[src/rtl/split_bus_arbiter.sv]
// Two-master serial bus arbiter with split-transaction parking
// and a bounded wait timeout in START, WAIT_SLV and XFER.
module split_bus_arbiter #(
    parameter int ADDR_W  = 2,
    parameter int TIMEOUT = 64
) (
    input  logic              clk,
    input  logic              rstn,
    input  logic              m1_req,
    input  logic              m2_req,
    input  logic              m1_tx,
    input  logic              m2_tx,
    input  logic              slv_ready,
    input  logic              slv_responded,
    input  logic              slv_split,
    input  logic              split_done,
    output logic              m1,
    output logic              m2,
    output logic [ADDR_W-1:0] addr,
    output logic              addr_rdy,
    output logic              split_pending,
    output logic              timeout_err
);

    localparam int TW = $clog2(TIMEOUT);
    localparam int CW = $clog2(ADDR_W + 1);

    typedef enum logic [2:0] {
        IDLE, START, ADDR, WAIT_SLV, XFER, RESUME
    } state_t;

    state_t            state_q, state_d;
    logic              m1_q, m1_d;
    logic              m2_q, m2_d;
    logic              last_q, last_d;   // 1: master2 held the bus last
    logic              park_q, park_d;   // 1: master2 is the parked one
    logic              pend_q, pend_d;
    logic              sdl_q, sdl_d;     // split_done seen while busy
    logic              cap_q, cap_d;     // shift register just filled
    logic              rdy_q, rdy_d;
    logic              terr_q, terr_d;
    logic [ADDR_W-1:0] addr_q, addr_d;
    logic [ADDR_W-1:0] shift_q, shift_d;
    logic [ADDR_W-1:0] paddr_q, paddr_d;
    logic [CW-1:0]     cnt_q, cnt_d;
    logic [TW-1:0]     timer_q, timer_d;

    logic tx;
    logic el1;
    logic el2;
    logic expired;
    logic counting;
    logic done;

    assign tx       = m2_q ? m2_tx : m1_tx;
    assign el1      = m1_req & ~(pend_q & ~park_q);
    assign el2      = m2_req & ~(pend_q & park_q);
    assign expired  = (timer_q == TW'(TIMEOUT - 1));
    assign counting = (state_q == START) || (state_q == WAIT_SLV) ||
                      (state_q == XFER);

    // Next-state and registered-output logic for the grant FSM.
    always_comb begin
        state_d = state_q;
        m1_d    = m1_q;
        m2_d    = m2_q;
        last_d  = last_q;
        park_d  = park_q;
        pend_d  = pend_q;
        addr_d  = addr_q;
        shift_d = shift_q;
        paddr_d = paddr_q;
        cnt_d   = cnt_q;
        rdy_d   = 1'b0;
        terr_d  = 1'b0;
        cap_d   = 1'b0;
        done    = 1'b0;
        sdl_d   = sdl_q | (split_done & pend_q &
                  (state_q != IDLE) & (state_q != RESUME));

        if (cap_q) begin
            addr_d = shift_q;
            rdy_d  = 1'b1;
        end

        unique case (state_q)
            IDLE: begin
                if (pend_q & (split_done | sdl_q)) begin
                    state_d = RESUME;
                    m1_d    = ~park_q;
                    m2_d    = park_q;
                    sdl_d   = 1'b0;
                end else if (el1 & (~el2 | last_q)) begin
                    state_d = START;
                    m1_d    = 1'b1;
                end else if (el2) begin
                    state_d = START;
                    m2_d    = 1'b1;
                end
            end
            START: begin
                if (!tx) begin
                    state_d = ADDR;
                    cnt_d   = '0;
                end else if (expired) begin
                    terr_d = 1'b1;
                end
            end
            ADDR: begin
                shift_d = (shift_q << 1) | ADDR_W'(tx);
                cnt_d   = cnt_q + CW'(1);
                if (cnt_q == CW'(ADDR_W - 1)) begin
                    state_d = WAIT_SLV;
                    cap_d   = 1'b1;
                end
            end
            WAIT_SLV: begin
                if (slv_ready) begin
                    state_d = XFER;
                end else if (expired) begin
                    terr_d = 1'b1;
                end
            end
            XFER: begin
                if (slv_responded | (slv_split & pend_q)) begin
                    done = 1'b1;
                end else if (slv_split) begin
                    park_d  = m2_q;
                    paddr_d = addr_q;
                    pend_d  = 1'b1;
                    done    = 1'b1;
                end else if (expired) begin
                    terr_d = 1'b1;
                end
            end
            RESUME: begin
                addr_d  = paddr_q;
                rdy_d   = 1'b1;
                pend_d  = 1'b0;
                state_d = WAIT_SLV;
            end
            default: state_d = IDLE;
        endcase

        if (done | terr_d) begin
            m1_d    = 1'b0;
            m2_d    = 1'b0;
            last_d  = m2_q;
            state_d = IDLE;
        end

        if ((state_d != state_q) || !counting) begin
            timer_d = '0;
        end else begin
            timer_d = timer_q + TW'(1);
        end
    end

    // State and output registers, cleared asynchronously.
    always_ff @(posedge clk or negedge rstn) begin
        if (!rstn) begin
            state_q <= IDLE;
            m1_q    <= 1'b0;
            m2_q    <= 1'b0;
            last_q  <= 1'b1;
            park_q  <= 1'b0;
            pend_q  <= 1'b0;
            sdl_q   <= 1'b0;
            cap_q   <= 1'b0;
            rdy_q   <= 1'b0;
            terr_q  <= 1'b0;
            addr_q  <= '0;
            shift_q <= '0;
            paddr_q <= '0;
            cnt_q   <= '0;
            timer_q <= '0;
        end else begin
            state_q <= state_d;
            m1_q    <= m1_d;
            m2_q    <= m2_d;
            last_q  <= last_d;
            park_q  <= park_d;
            pend_q  <= pend_d;
            sdl_q   <= sdl_d;
            cap_q   <= cap_d;
            rdy_q   <= rdy_d;
            terr_q  <= terr_d;
            addr_q  <= addr_d;
            shift_q <= shift_d;
            paddr_q <= paddr_d;
            cnt_q   <= cnt_d;
            timer_q <= timer_d;
        end
    end

    assign m1            = m1_q;
    assign m2            = m2_q;
    assign addr          = addr_q;
    assign addr_rdy      = rdy_q;
    assign split_pending = pend_q;
    assign timeout_err   = terr_q;

endmodule

[config.mk]
export PLATFORM = ihp-sg13g2
export DESIGN_NAME = split_bus_arbiter
export DESIGN_NICKNAME = d
export VERILOG_FILES = /design/src/rtl/split_bus_arbiter.sv
export SDC_FILE = /design/constraint.sdc
export NUM_CORES = 1
export LEC_CHECK = 0
export BUFFER_PORTS_ARGS = -buffer_cell sg13g2_buf_4
export CAP_MARGIN = 0
export CORE_MARGIN = 22
export CORE_UTILIZATION = 50
export CTS_CLUSTER_DIAMETER = 200
export CTS_CLUSTER_SIZE = 8
export DETAILED_ROUTE_END_ITERATION = 6
export PLACE_DENSITY = 0.73
export SYNTH_ARGS = -nofsm -noshare
export SYNTH_HDL_FRONTEND = slang
export SYNTH_SLANG_ARGS = --single-unit
[constraint.sdc]
create_clock -name clk -period 1.45 [get_ports clk]
set_clock_uncertainty 0.2 [all_clocks]
set_input_delay 0.0725 -clock clk [delete_from_list [all_inputs] [get_ports clk]]
set_output_delay 0.0725 -clock clk [all_outputs]
set_load 0.005 [all_outputs]
==> metrics.md, run 1 <==
| Metric | Value |
|---|---|
| WL Metal2 | `2322 microns` |
| Drt first-iter violations | `107` |
| Via count | `1,026` |
| CP endpoint kind | `flip-flop` |
| Setup Viol. Count Final | `0` |
| Final worst slack | `0.1288 ns` |
| VDD IR-drop max | `0.004826 V` |
| Worst Path Max Fanout | `8` |
| First-pass GRT wire length | `6328 microns` |
| Clock share of power | `9.4%` |
| Grt total ovfl | `0` |
| Worst Tran Pin Value | `0.3547 ns` |
| RSZ-0062 raised after global routing | `false` |
| Fin area | `2762 sq um` |
| Average size of a mapped cell | `17.65 sq um` |
| Synthesized flop and latch total | `26` |
| Leak | `118.4 nW` |
| Final Cycle Share | `91.11%` |
| Clock transition at path regs | `0.09 ns` |
| Worst-Skew Late Latency | `0.20 ns` |
| Clock Root Buffer | `buf_2` |
| R2R cell count | `5` |
| Post-route ant nets | `0` |
| Fin crit period | `1.321 ns` |
| Final Core Density | `63.05%` |
| Total track usage | `4.514%` |
| Dpl hpwl | `3091 microns` |
| Worst path arrival time | `1.19 ns` |
| CP Launch Type | `flip-flop` |
| Max Fclk | `756.9 MHz` |
| Syn nets | `143` |
| Hold path startpoint | `m1_tx` |
| Clock sink count | `26` |
| Worst reg2reg path startpoint | `state_q[0]` |
| Max Slew Vio Count | `0` |
| Area of placed instances | `2591 sq um` |
| Most used DFF post-synth | `dfrbpq_1` |
| Largest cells by area after synthesis | `dfrbpq_1 (54%), mux2_1 (5.4%), nor2_1 (4.6%)` |
| Yosys top cell area share | `54.26%` |
| Core ar. | `4380 sq um` |
| Cell Rows | `17` |
| Post-Place Setup Slack | `0.1675 ns` |
| First-pass iteration count of the detailed router | `4` |
| Pwr dens | `837.8 nW/um^2` |
| Metal4 Wirelength | `45 microns` |
| Synth Cell Area | `2348 sq um` |
| Tap cells | `0` |
| Sequential share of the synthesized area | `54.26%` |
| Synth area leader | `dfrbpq_1` |
| Max_slew headroom | `85.85%` |
| CTS Buffer Depth | `2` |
| Min-Delay Path Class | `in2reg` |
| Switch share | `25.89%` |
| Antenna fix cells | `0` |
| H-tree depth | `2` |
| Top-level port count | `17` |
| Seq pwr share | `61.5%` |
| Synth Warn # | `1` |
| Fin Setup TNS | `0 ns` |
| Final hold violations | `0` |
| R2r endpoint | `m2` |
| Cts bufs inserted | `5` |
| Antenna violations before repair | `0` |
| Drc violations | `0` |
| Crit Path Category | `reg2reg` |
| Die Area | `12,660 sq um` |
| Synth cell types | `28` |
| Status | `complete, no violations` |
| WHS Path Cells | `3` |
| RD Place Congestion | `0.4720` |
| DR vias/cell | `6.000` |
| Worst hold endpoint | `shift_q[0]` |
| P_int | `0.001714 W` |
| TritonCTS clock tree | `built` |
| Max_cap viols | `0` |
| Top cells by count, synth | `dfrbpq_1 (26), nor2_1 (15), inv_1 (13), nand2_1 (9)` |
| WHS | `0.08457 ns` |
| Max-fanout violation count | `0` |
| Largest net degree at the start of global routing | `9` |
| Chip Width | `112.5 microns` |
| Filler instances | `223` |
| # nets final | `181` |
| WP data required | `1.32 ns` |
| Most frequent cell after synthesis | `dfrbpq_1` |
| Setup Fix Bufs, Post-CTS | `0` |
| Ratio of cells with drive above 1 in the final layout | `13.45%` |
| Cell count after synthesis | `133` |
| Routed length on Metal3 | `1605 microns` |
| Starting Density | `53.60%` |
| Die Y | `112.5 microns` |
| Reg2Reg Setup Slack | `0.13 ns` |
| DR WL/cell | `23.23 microns` |
| PortBufs | `16` |
| Net Switching | `0.0005990 W` |
| Area growth, synth to finish | `17.62%` |
| Combinational share of power | `29.1%` |
| Vias in the first global route | `1,027` |
| WL final | `3973 microns` |
[flip-flops by register name, summed over array words and instances, names as in the netlist, 2 cells and up]
signal,cells
addr,2
state_q,3
shift_q,2
paddr_q,2
cnt_q,2
timer_q,6
[power groups by stage]
stage,Clock [W],Sequential (W),Combinational (W)
2_1_floorplan,0,0.00141,0.000489
3_3_place_gp,0,0.00143,0.000638
3_5_place_dp,0,0.00144,0.000659
4_1_cts,0.000223,0.00142,0.000674
5_1_grt,0.000244,0.00144,0.000745
6_report,0.000218,0.00142,0.000673
[cell families after synthesis]
kind of cell | synth area share (%)
xor gates and xnor gates | 3.092
muxes | 5.410
and+or+nand+nor | 20.40
DFF | 54.26
buffers and inverters | 6.260
AOI/OAI and AO/OA | 10.58
[routing by layer]
layer / part of all wire, % / track usage (%) / vias to the layer above
Metal5: 0 / 0 / -
Metal4: 1.1 / 0 / 0
Metal1: - / - / 552
Metal2: 58 / 12.38 / 465
Metal3: 40 / 6.457 / 9
[how the worst max path moves through the flow]
stage	startpoint	to	slack (ns)
2_1_floorplan	timer_q[0]	last_q	0.25
6_report	state_q[0]	m2	0.13
5_1_grt	state_q[0]	m2	0.05
4_1_cts	state_q[0]	m2	0.15
3_3_place_gp	timer_q[0]	m2	0.15
3_5_place_dp	state_q[0]	m2	0.17
[area by class of cell]
class / instances / area [sq um] / share of cell area, %
clock buffers: 5 / 45.36 / 1.643
clock inverters: 2 / 10.89 / 0.3942
inverters: 13 / 70.76 / 2.562
multi-input cells: 90 / 927.2 / 33.57
flip-flops and latches: 26 / 1274 / 46.12
repair buffers: 35 / 433.6 / 15.70
[cells in the final DEF, fill, tap and decap left out, drive strengths merged, types with 6 or more instances in the layout]
master,netlist,layout
a21oi,6,6
a22oi,7,7
buf,4,33
dfrbpq,26,26
dlygate4sd3,0,7
inv,13,15
mux2,7,7
nand2,9,9
nand3,7,7
nor2,16,16
nor2b,7,7
[metrics by stage]
| step | cells | power [W] |
|---|---|---|
| after floorplan | 133 | 0.001902 |
| after global placement | 157 | 0.002071 |
| after detailed placement | 157 | 0.002099 |
| after CTS | 171 | 0.002319 |
| after global routing | 171 | 0.002431 |
| final | 171 | 0.002313 |
[timing repair]
| item | CTS | global route |
|---|---|---|
| hold endpoints to repair | 10 | 0 |
| hold buffers | 7 | 0 |
| resized for setup | 0 | 0 |
[worst max-delay path: stages, from the launching register on]
cell      delay [ns]
dfrbpq_1        0.21
buf_1           0.14
nor3_1          0.29
nand3_1         0.13
or2_1           0.12
a221oi_1        0.11
No activity file was read; power rests on OpenSTA's default activity.
==> run 2, diff against run 1 <==
--- a/config.mk
+++ b/config.mk
@@ -8,11 +8,11 @@
 export BUFFER_PORTS_ARGS = -buffer_cell sg13g2_buf_4
 export CAP_MARGIN = 0
 export CORE_MARGIN = 22
-export CORE_UTILIZATION = 50
+export CORE_UTILIZATION = 55
 export CTS_CLUSTER_DIAMETER = 200
 export CTS_CLUSTER_SIZE = 8
 export DETAILED_ROUTE_END_ITERATION = 6
-export PLACE_DENSITY = 0.73
+export PLACE_DENSITY = 0.79
 export SYNTH_ARGS = -nofsm -noshare
 export SYNTH_HDL_FRONTEND = slang
 export SYNTH_SLANG_ARGS = --single-unit
==> run 2 against run 1 <==
Effect of this change: combinational power fell by 1%; global-route usage rose by 0.58 points; critical path type unchanged; worst setup slack got worse by 0.0090 ns; clock power barely moved; largest cell class unchanged.
==> metrics.md, run 2 (synthesis results as in run 1) <==
| Metric | Value |
|---|---|
| Max Slew Vio Count | `0 (unchanged)` |
| Commonest non-fill, non-tap cell in the layout | `dfrbpq_1` |
| PortBufs | `16 (unchanged)` |
| R2R cell count | `6 (+1)` |
| First-pass GRT wire length | `6696 microns (+5.8%)` |
| Cell Rows | `17 (unchanged)` |
| WHS Path Cells | `3 (unchanged)` |
| Via count | `1,090 (+6.2%)` |
| Worst path arrival time | `1.22 ns (+0.03 ns)` |
| Cts bufs inserted | `5 (unchanged)` |
| RSZ-0062 raised after global routing | `false` |
| Top flop regs | `timer_q (6), state_q (3)` |
| Post-Place Setup Slack | `0.1309 ns (-0.03657 ns)` |
| # nets final | `180 (-0.55%)` |
| Most frequent cells in the layout | `dfrbpq_1 (26), buf_4 (16), inv_1 (15), nor2_1 (15), buf_1 (11)` |
| Min-Delay Path Class | `in2reg` |
| Reg2Reg Setup Slack | `0.12 ns (about the same)` |
| Clock transition at path regs | `0.08 ns (about the same)` |
| WL final | `4164 microns (+4.8%)` |
| Post-CTS sizing | `0 (unchanged)` |
| Crit Path Category | `reg2reg` |
| Final Cycle Share | `91.74% (+0.62 points)` |
| Die Y | `109.3 microns (-2.8%)` |
| Worst hold endpoint | `shift_q[0]` |
| Setup Fix Bufs, Post-CTS | `0 (unchanged)` |
| Max_cap viols | `0 (unchanged)` |
| Drt first-iter violations | `70 (-35%)` |
| Clock sink count | `26 (unchanged)` |
| WHS | `0.06202 ns (-0.02255 ns)` |
| Fin area | `2754 sq um (-0.26%)` |
| WP data required | `1.34 ns (+0.02 ns)` |
| H-tree depth | `2 (unchanged)` |
| Chip Width | `109.3 microns (-2.8%)` |
| Largest net degree at the start of global routing | `9 (unchanged)` |
| Top-level port count | `17 (unchanged)` |
| Antenna violations before repair | `0 (unchanged)` |
| DR vias/cell | `6.412 (+6.9%)` |
| Metal4 Wirelength | `111 microns (+150%)` |
| Worst reg2reg path startpoint | `state_q[1]` |
| Routed length on Metal3 | `1751 microns (+9.1%)` |
| Total track usage | `5.091% (+0.58 points)` |
| Area of placed instances | `2584 sq um (-0.28%)` |
| Hold path startpoint | `m2_tx` |
| Leak | `105.6 nW (-11%)` |
| Post-route ant nets | `0 (unchanged)` |
| Status | `complete, no violations` |
| Max reg flops | `6 (unchanged)` |
| Most flops, register | `timer_q` |
| Starting Density | `56.38% (+2.8 points)` |
| Die Area | `11,950 sq um (-5.6%)` |
| R2r endpoint | `m1` |
| Worst Path Max Fanout | `7 (-1)` |
| Pwr dens | `841.5 nW/um^2 (+0.45%)` |
| CP max stage delay | `0.27 ns (-0.02 ns)` |
| Worst Tran Pin Value | `0.2933 ns (-0.06137 ns)` |
| Fin crit period | `1.330 ns (+0.009017 ns)` |
| CTS Buffer Depth | `2 (unchanged)` |
| Max-fanout violation count | `0 (unchanged)` |
| DR WL/cell | `24.49 microns (+5.4%)` |
| Dpl hpwl | `3312 microns (+7.1%)` |
| Final hold violations | `0 (unchanged)` |
| CP endpoint kind | `flip-flop` |
| Worst-path cell chain | `buf_1 > nor2b_1 > a22oi_1 > a22oi_1 > buf_1 > a221oi_1` |
| CP Launch Type | `flip-flop` |
| Filler instances | `196 (-12%)` |
| TritonCTS clock tree | `built` |
| Clock Root Buffer | `buf_2` |
| VDD IR-drop max | `0.003951 V (-18%)` |
| CTS Hold Buffers Added | `7 (unchanged)` |
| Grt total ovfl | `0 (unchanged)` |
| Final cell count without fillers | `170 (-0.58%)` |
| Max Fclk | `751.8 MHz (-0.68%)` |
| Drc violations | `0 (unchanged)` |
| Fin Setup TNS | `0 ns (unchanged)` |
| Placed Instances | `156 (-0.64%)` |
| Tap cells | `0 (unchanged)` |
| Area growth, synth to finish | `17.31%` |
| Ratio of cells with drive above 1 in the final layout | `13.53% (+0.079 points)` |
| Vias in the first global route | `1,105 (+7.6%)` |
| Core ar. | `4164 sq um (-4.9%)` |
| First-pass iteration count of the detailed router | `4 (unchanged)` |
| Setup Viol. Count Final | `0 (unchanged)` |
| Slowest cell on the critical path | `dfrbpq_1` |
| Final worst slack | `0.1198 ns (-0.009017 ns)` |
| Max_slew headroom | `88.30% (+2.4 points)` |
| Worst-Skew Late Latency | `0.21 ns (about the same)` |
| Antenna fix cells | `0 (unchanged)` |
| WL Metal2 | `2301 microns (-0.90%)` |
| RD Place Congestion | `0.5146 (+9.0%)` |
run 2: final cells by class:
class / count / area (sq um) / share of cell area [%]
clock buffers: 5 / 45.36 / 1.647
multi-input cells: 90 / 927.2 / 33.66
clock inverters: 2 / 10.89 / 0.3953
repair buffers: 34 / 426.4 / 15.48
inverters: 13 / 70.76 / 2.569
flip-flops and latches: 26 / 1274 / 46.25
run 2: routing by layer:
metal | up-vias | GRT usage (%) | part of all wire [%]
Metal1 | 555 | - | -
Metal2 | 501 | 13.69 | 55
Metal3 | 34 | 7.496 | 42
Metal4 | 0 | 0 | 2.7
Metal5 | - | 0 | 0
run 2: critical path, delay by kind of cell (launching register included):
family                 cells  cell delay, ns
buffers and inverters      2            0.31
AO/OA/AOI/OAI              3            0.31
flip-flops                 1            0.27
AND/OR/NAND/NOR            1            0.12
run 2: power by group:
part	switching, W	internal [W]
clock network	0.000141	0.0000735
registers	0.000141	0.00130
logic	0.000324	0.000340
total	0.000606	0.00171
run 2: how the worst max path moves through the flow:
| stage | to | depth (start not counted) | from | slack [ns] |
|---|---|---|---|---|
| 2_1_floorplan | last_q | 4 | timer_q[0] | 0.25 |
| 3_3_place_gp | m1 | 5 | timer_q[0] | 0.16 |
| 3_5_place_dp | m1 | 5 | timer_q[0] | 0.13 |
| 4_1_cts | m1 | 5 | timer_q[0] | 0.12 |
| 5_1_grt | m1 | 5 | timer_q[0] | 0.04 |
| 6_report | m1 | 6 | state_q[1] | 0.12 |
run 2: metrics by stage:
step / util, % / power, W
2_1_floorplan: - / 0.001902
3_3_place_gp: 62.05 / 0.002066
3_5_place_dp: 62.05 / 0.002107
4_1_cts: 66.14 / 0.002327
5_1_grt: 66.14 / 0.002454
6_report: 66.14 / 0.002318
==> run 3, diff against run 2 <==
--- a/config.mk
+++ b/config.mk
@@ -13,6 +13,7 @@
 export CTS_CLUSTER_SIZE = 8
 export DETAILED_ROUTE_END_ITERATION = 6
 export PLACE_DENSITY = 0.79
+export RECOVER_POWER = 50
 export SYNTH_ARGS = -nofsm -noshare
 export SYNTH_HDL_FRONTEND = slang
 export SYNTH_SLANG_ARGS = --single-unit
==> run 3 against run 2 <==
Effect of this change: critical path depth did not move; cell area fell by 0.26%; routed wire length barely moved; critical path type unchanged.
==> metrics.md, run 3 (synthesis results as in run 1) <==
| Metric | Value |
|---|---|
| WP data required | `1.34 ns (about the same)` |
| Max_slew headroom | `88.36% (about the same)` |
| CP endpoint kind | `flip-flop` |
| Clock transition at path regs | `0.08 ns (about the same)` |
| Register area | `1274 sq um (unchanged)` |
| Total track usage | `5.091% (unchanged)` |
| Tot Pwr | `0.002306 W (-0.49%)` |
| Combinational share of power | `28.4% (-0.2 points)` |
| WHS Path Cells | `3 (unchanged)` |
| Leak | `105.0 nW (-0.59%)` |
| Setup Viol. Count Final | `0 (unchanged)` |
| Most frequent cells in the layout | `dfrbpq_1 (26), inv_1 (15), nor2_1 (15)` |
| Reg2Reg Setup Slack | `0.12 ns (about the same)` |
| Cell Rows | `17 (unchanged)` |
| Levels on crit path | `6 (unchanged)` |
| CP Buf/Inv Count | `2 (unchanged)` |
| Setup Fix Bufs, Post-CTS | `0 (unchanged)` |
| Fin crit period | `1.334 ns (+0.003612 ns)` |
| Antenna violations before repair | `0 (unchanged)` |
| First-pass GRT wire length | `6696 microns (unchanged)` |
| Filler instances | `197 (+0.51%)` |
| Worst path arrival time | `1.22 ns (about the same)` |
| Top-level port count | `17 (unchanged)` |
| Status | `complete, no violations` |
| Antenna fix cells | `0 (unchanged)` |
| Worst Path Max Fanout | `7 (unchanged)` |
| Seq pwr share | `62.3% (+0.2 points)` |
| Core ar. | `4164 sq um (unchanged)` |
| Switch share | `26.16% (+0.035 points)` |
| DR WL/cell | `24.48 microns (about the same)` |
| Starting Density | `56.38% (unchanged)` |
| Grt total ovfl | `0 (unchanged)` |
| RSZ-0062 raised after global routing | `false` |
| Drt first-iter violations | `71 (+1.4%)` |
| RD Place Congestion | `0.5146 (unchanged)` |
| Final hold violations | `0 (unchanged)` |
| Max-fanout violation count | `0 (unchanged)` |
| First-pass iteration count of the detailed router | `4 (unchanged)` |
| CTS Hold Buffers Added | `7 (unchanged)` |
| Worst Tran Pin Value | `0.2919 ns (-0.001407 ns)` |
| Most flops, register | `timer_q` |
| Hold path startpoint | `m2_tx` |
| Die Y | `109.3 microns (unchanged)` |
| Net Switching | `0.0006035 W (-0.36%)` |
| R2R cell count | `6 (unchanged)` |
| Cts bufs inserted | `5 (unchanged)` |
| Vias in the first global route | `1,105 (unchanged)` |
| Final Cycle Share | `91.99% (+0.25 points)` |
| P_int | `0.001703 W (-0.54%)` |
| Area of the multi-input gates | `927.2 sq um (unchanged)` |
| Max_cap viols | `0 (unchanged)` |
| Clock Root Buffer | `buf_2` |
| Min-Delay Path Class | `in2reg` |
| Worst hold endpoint | `shift_q[0]` |
| Commonest non-fill, non-tap cell in the layout | `dfrbpq_1` |
| Clock share of power | `9.3% (about the same)` |
| Area growth, synth to finish | `17.00%` |
| Worst reg2reg path startpoint | `state_q[1]` |
| VDD IR-drop max | `0.003965 V (+0.37%)` |
| Top flop regs | `timer_q (6), state_q (3)` |
| CP Launch Type | `flip-flop` |
| Max reg flops | `6 (unchanged)` |
| Max Fclk | `749.7 MHz (-0.27%)` |
| Largest net degree at the start of global routing | `9 (unchanged)` |
| TritonCTS clock tree | `built` |
| DR vias/cell | `6.353 (-0.92%)` |
| Max Slew Vio Count | `0 (unchanged)` |
| Ratio of cells with drive above 1 in the final layout | `10.00% (-3.5 points)` |
| Crit Path Category | `reg2reg` |
| Slowest cell on the critical path | `dfrbpq_1` |
| Drc violations | `0 (unchanged)` |
| Via count | `1,080 (-0.92%)` |
| Dpl hpwl | `3312 microns (unchanged)` |
| H-tree depth | `2 (unchanged)` |
| Worst-Skew Late Latency | `0.21 ns (about the same)` |
| WL final | `4161 microns (about the same)` |
| Tap cells | `0 (unchanged)` |
| Pwr dens | `839.6 nW/um^2 (-0.23%)` |
| Die Area | `11,950 sq um (unchanged)` |
| # nets final | `180 (unchanged)` |
| R2r endpoint | `m1` |
| Top delay family on crit path | `buffers and inverters` |
| CP max stage delay | `0.27 ns (about the same)` |
| Post-CTS sizing | `0 (unchanged)` |
| Clock sink count | `26 (unchanged)` |
| Post-route ant nets | `0 (unchanged)` |
| Worst-path cell chain | `buf_1 > nor2b_1 > a22oi_1 > a22oi_1 > buf_1 > a221oi_1` |
| Fin Setup TNS | `0 ns (unchanged)` |
| CTS Buffer Depth | `2 (unchanged)` |
| PortBufs | `16 (unchanged)` |
| Chip Width | `109.3 microns (unchanged)` |
[run 3: how the worst max path moves through the flow]
stage                from     end
2_1_floorplan  timer_q[0]  last_q
3_3_place_gp   timer_q[0]      m1
3_5_place_dp   timer_q[0]      m1
4_1_cts        timer_q[0]      m1
5_1_grt        timer_q[0]      m1
6_report       state_q[1]      m1
[run 3: power groups by stage]
stage	Combinational (W)	Sequential (W)	Clock (W)
after floorplan	0.000489	0.00141	0
after global placement	0.000620	0.00145	0
after detailed placement	0.000647	0.00146	0
after CTS	0.000664	0.00144	0.000225
after global routing	0.000733	0.00146	0.000250
final	0.000655	0.00144	0.000215
[run 3: through the flow]
step           hold WS, ns  cells  cell area, sq um  worst slack [ns]  util [%]
2_1_floorplan     -0.03049    133              2348            0.2482         -
3_3_place_gp       0.06352    156              2584            0.1620     62.05
3_5_place_dp       0.05942    156              2584            0.1309     62.05
4_1_cts            0.04868    170              2754            0.1193     66.14
5_1_grt            0.04790    170              2747           0.04317     65.97
6_report           0.06147    170              2747            0.1162     65.97
[run 3: per-layer routing]
metal	global-route usage (%)	wire length [microns]	part of all wire, %
Metal2	13.69	2335	56
Metal3	7.496	1735	42
Metal4	0	90	2.2
Metal5	0	0	0
[run 3: cell type report]
class,count,share of cell area [%]
repair buffers,34,15.26
inverters,13,2.576
flip-flops and latches,26,46.37
multi-input cells,90,33.75
clock buffers,5,1.651
clock inverters,2,0.3963
[run 3: worst register-to-register path, stage by stage, from the launching register on]
cell and delay (ns):
dfrbpq_1 0.27, buf_1 0.16, nor2b_1 0.12, a22oi_1 0.07, a22oi_1 0.18, buf_1 0.16
a221oi_1 0.06
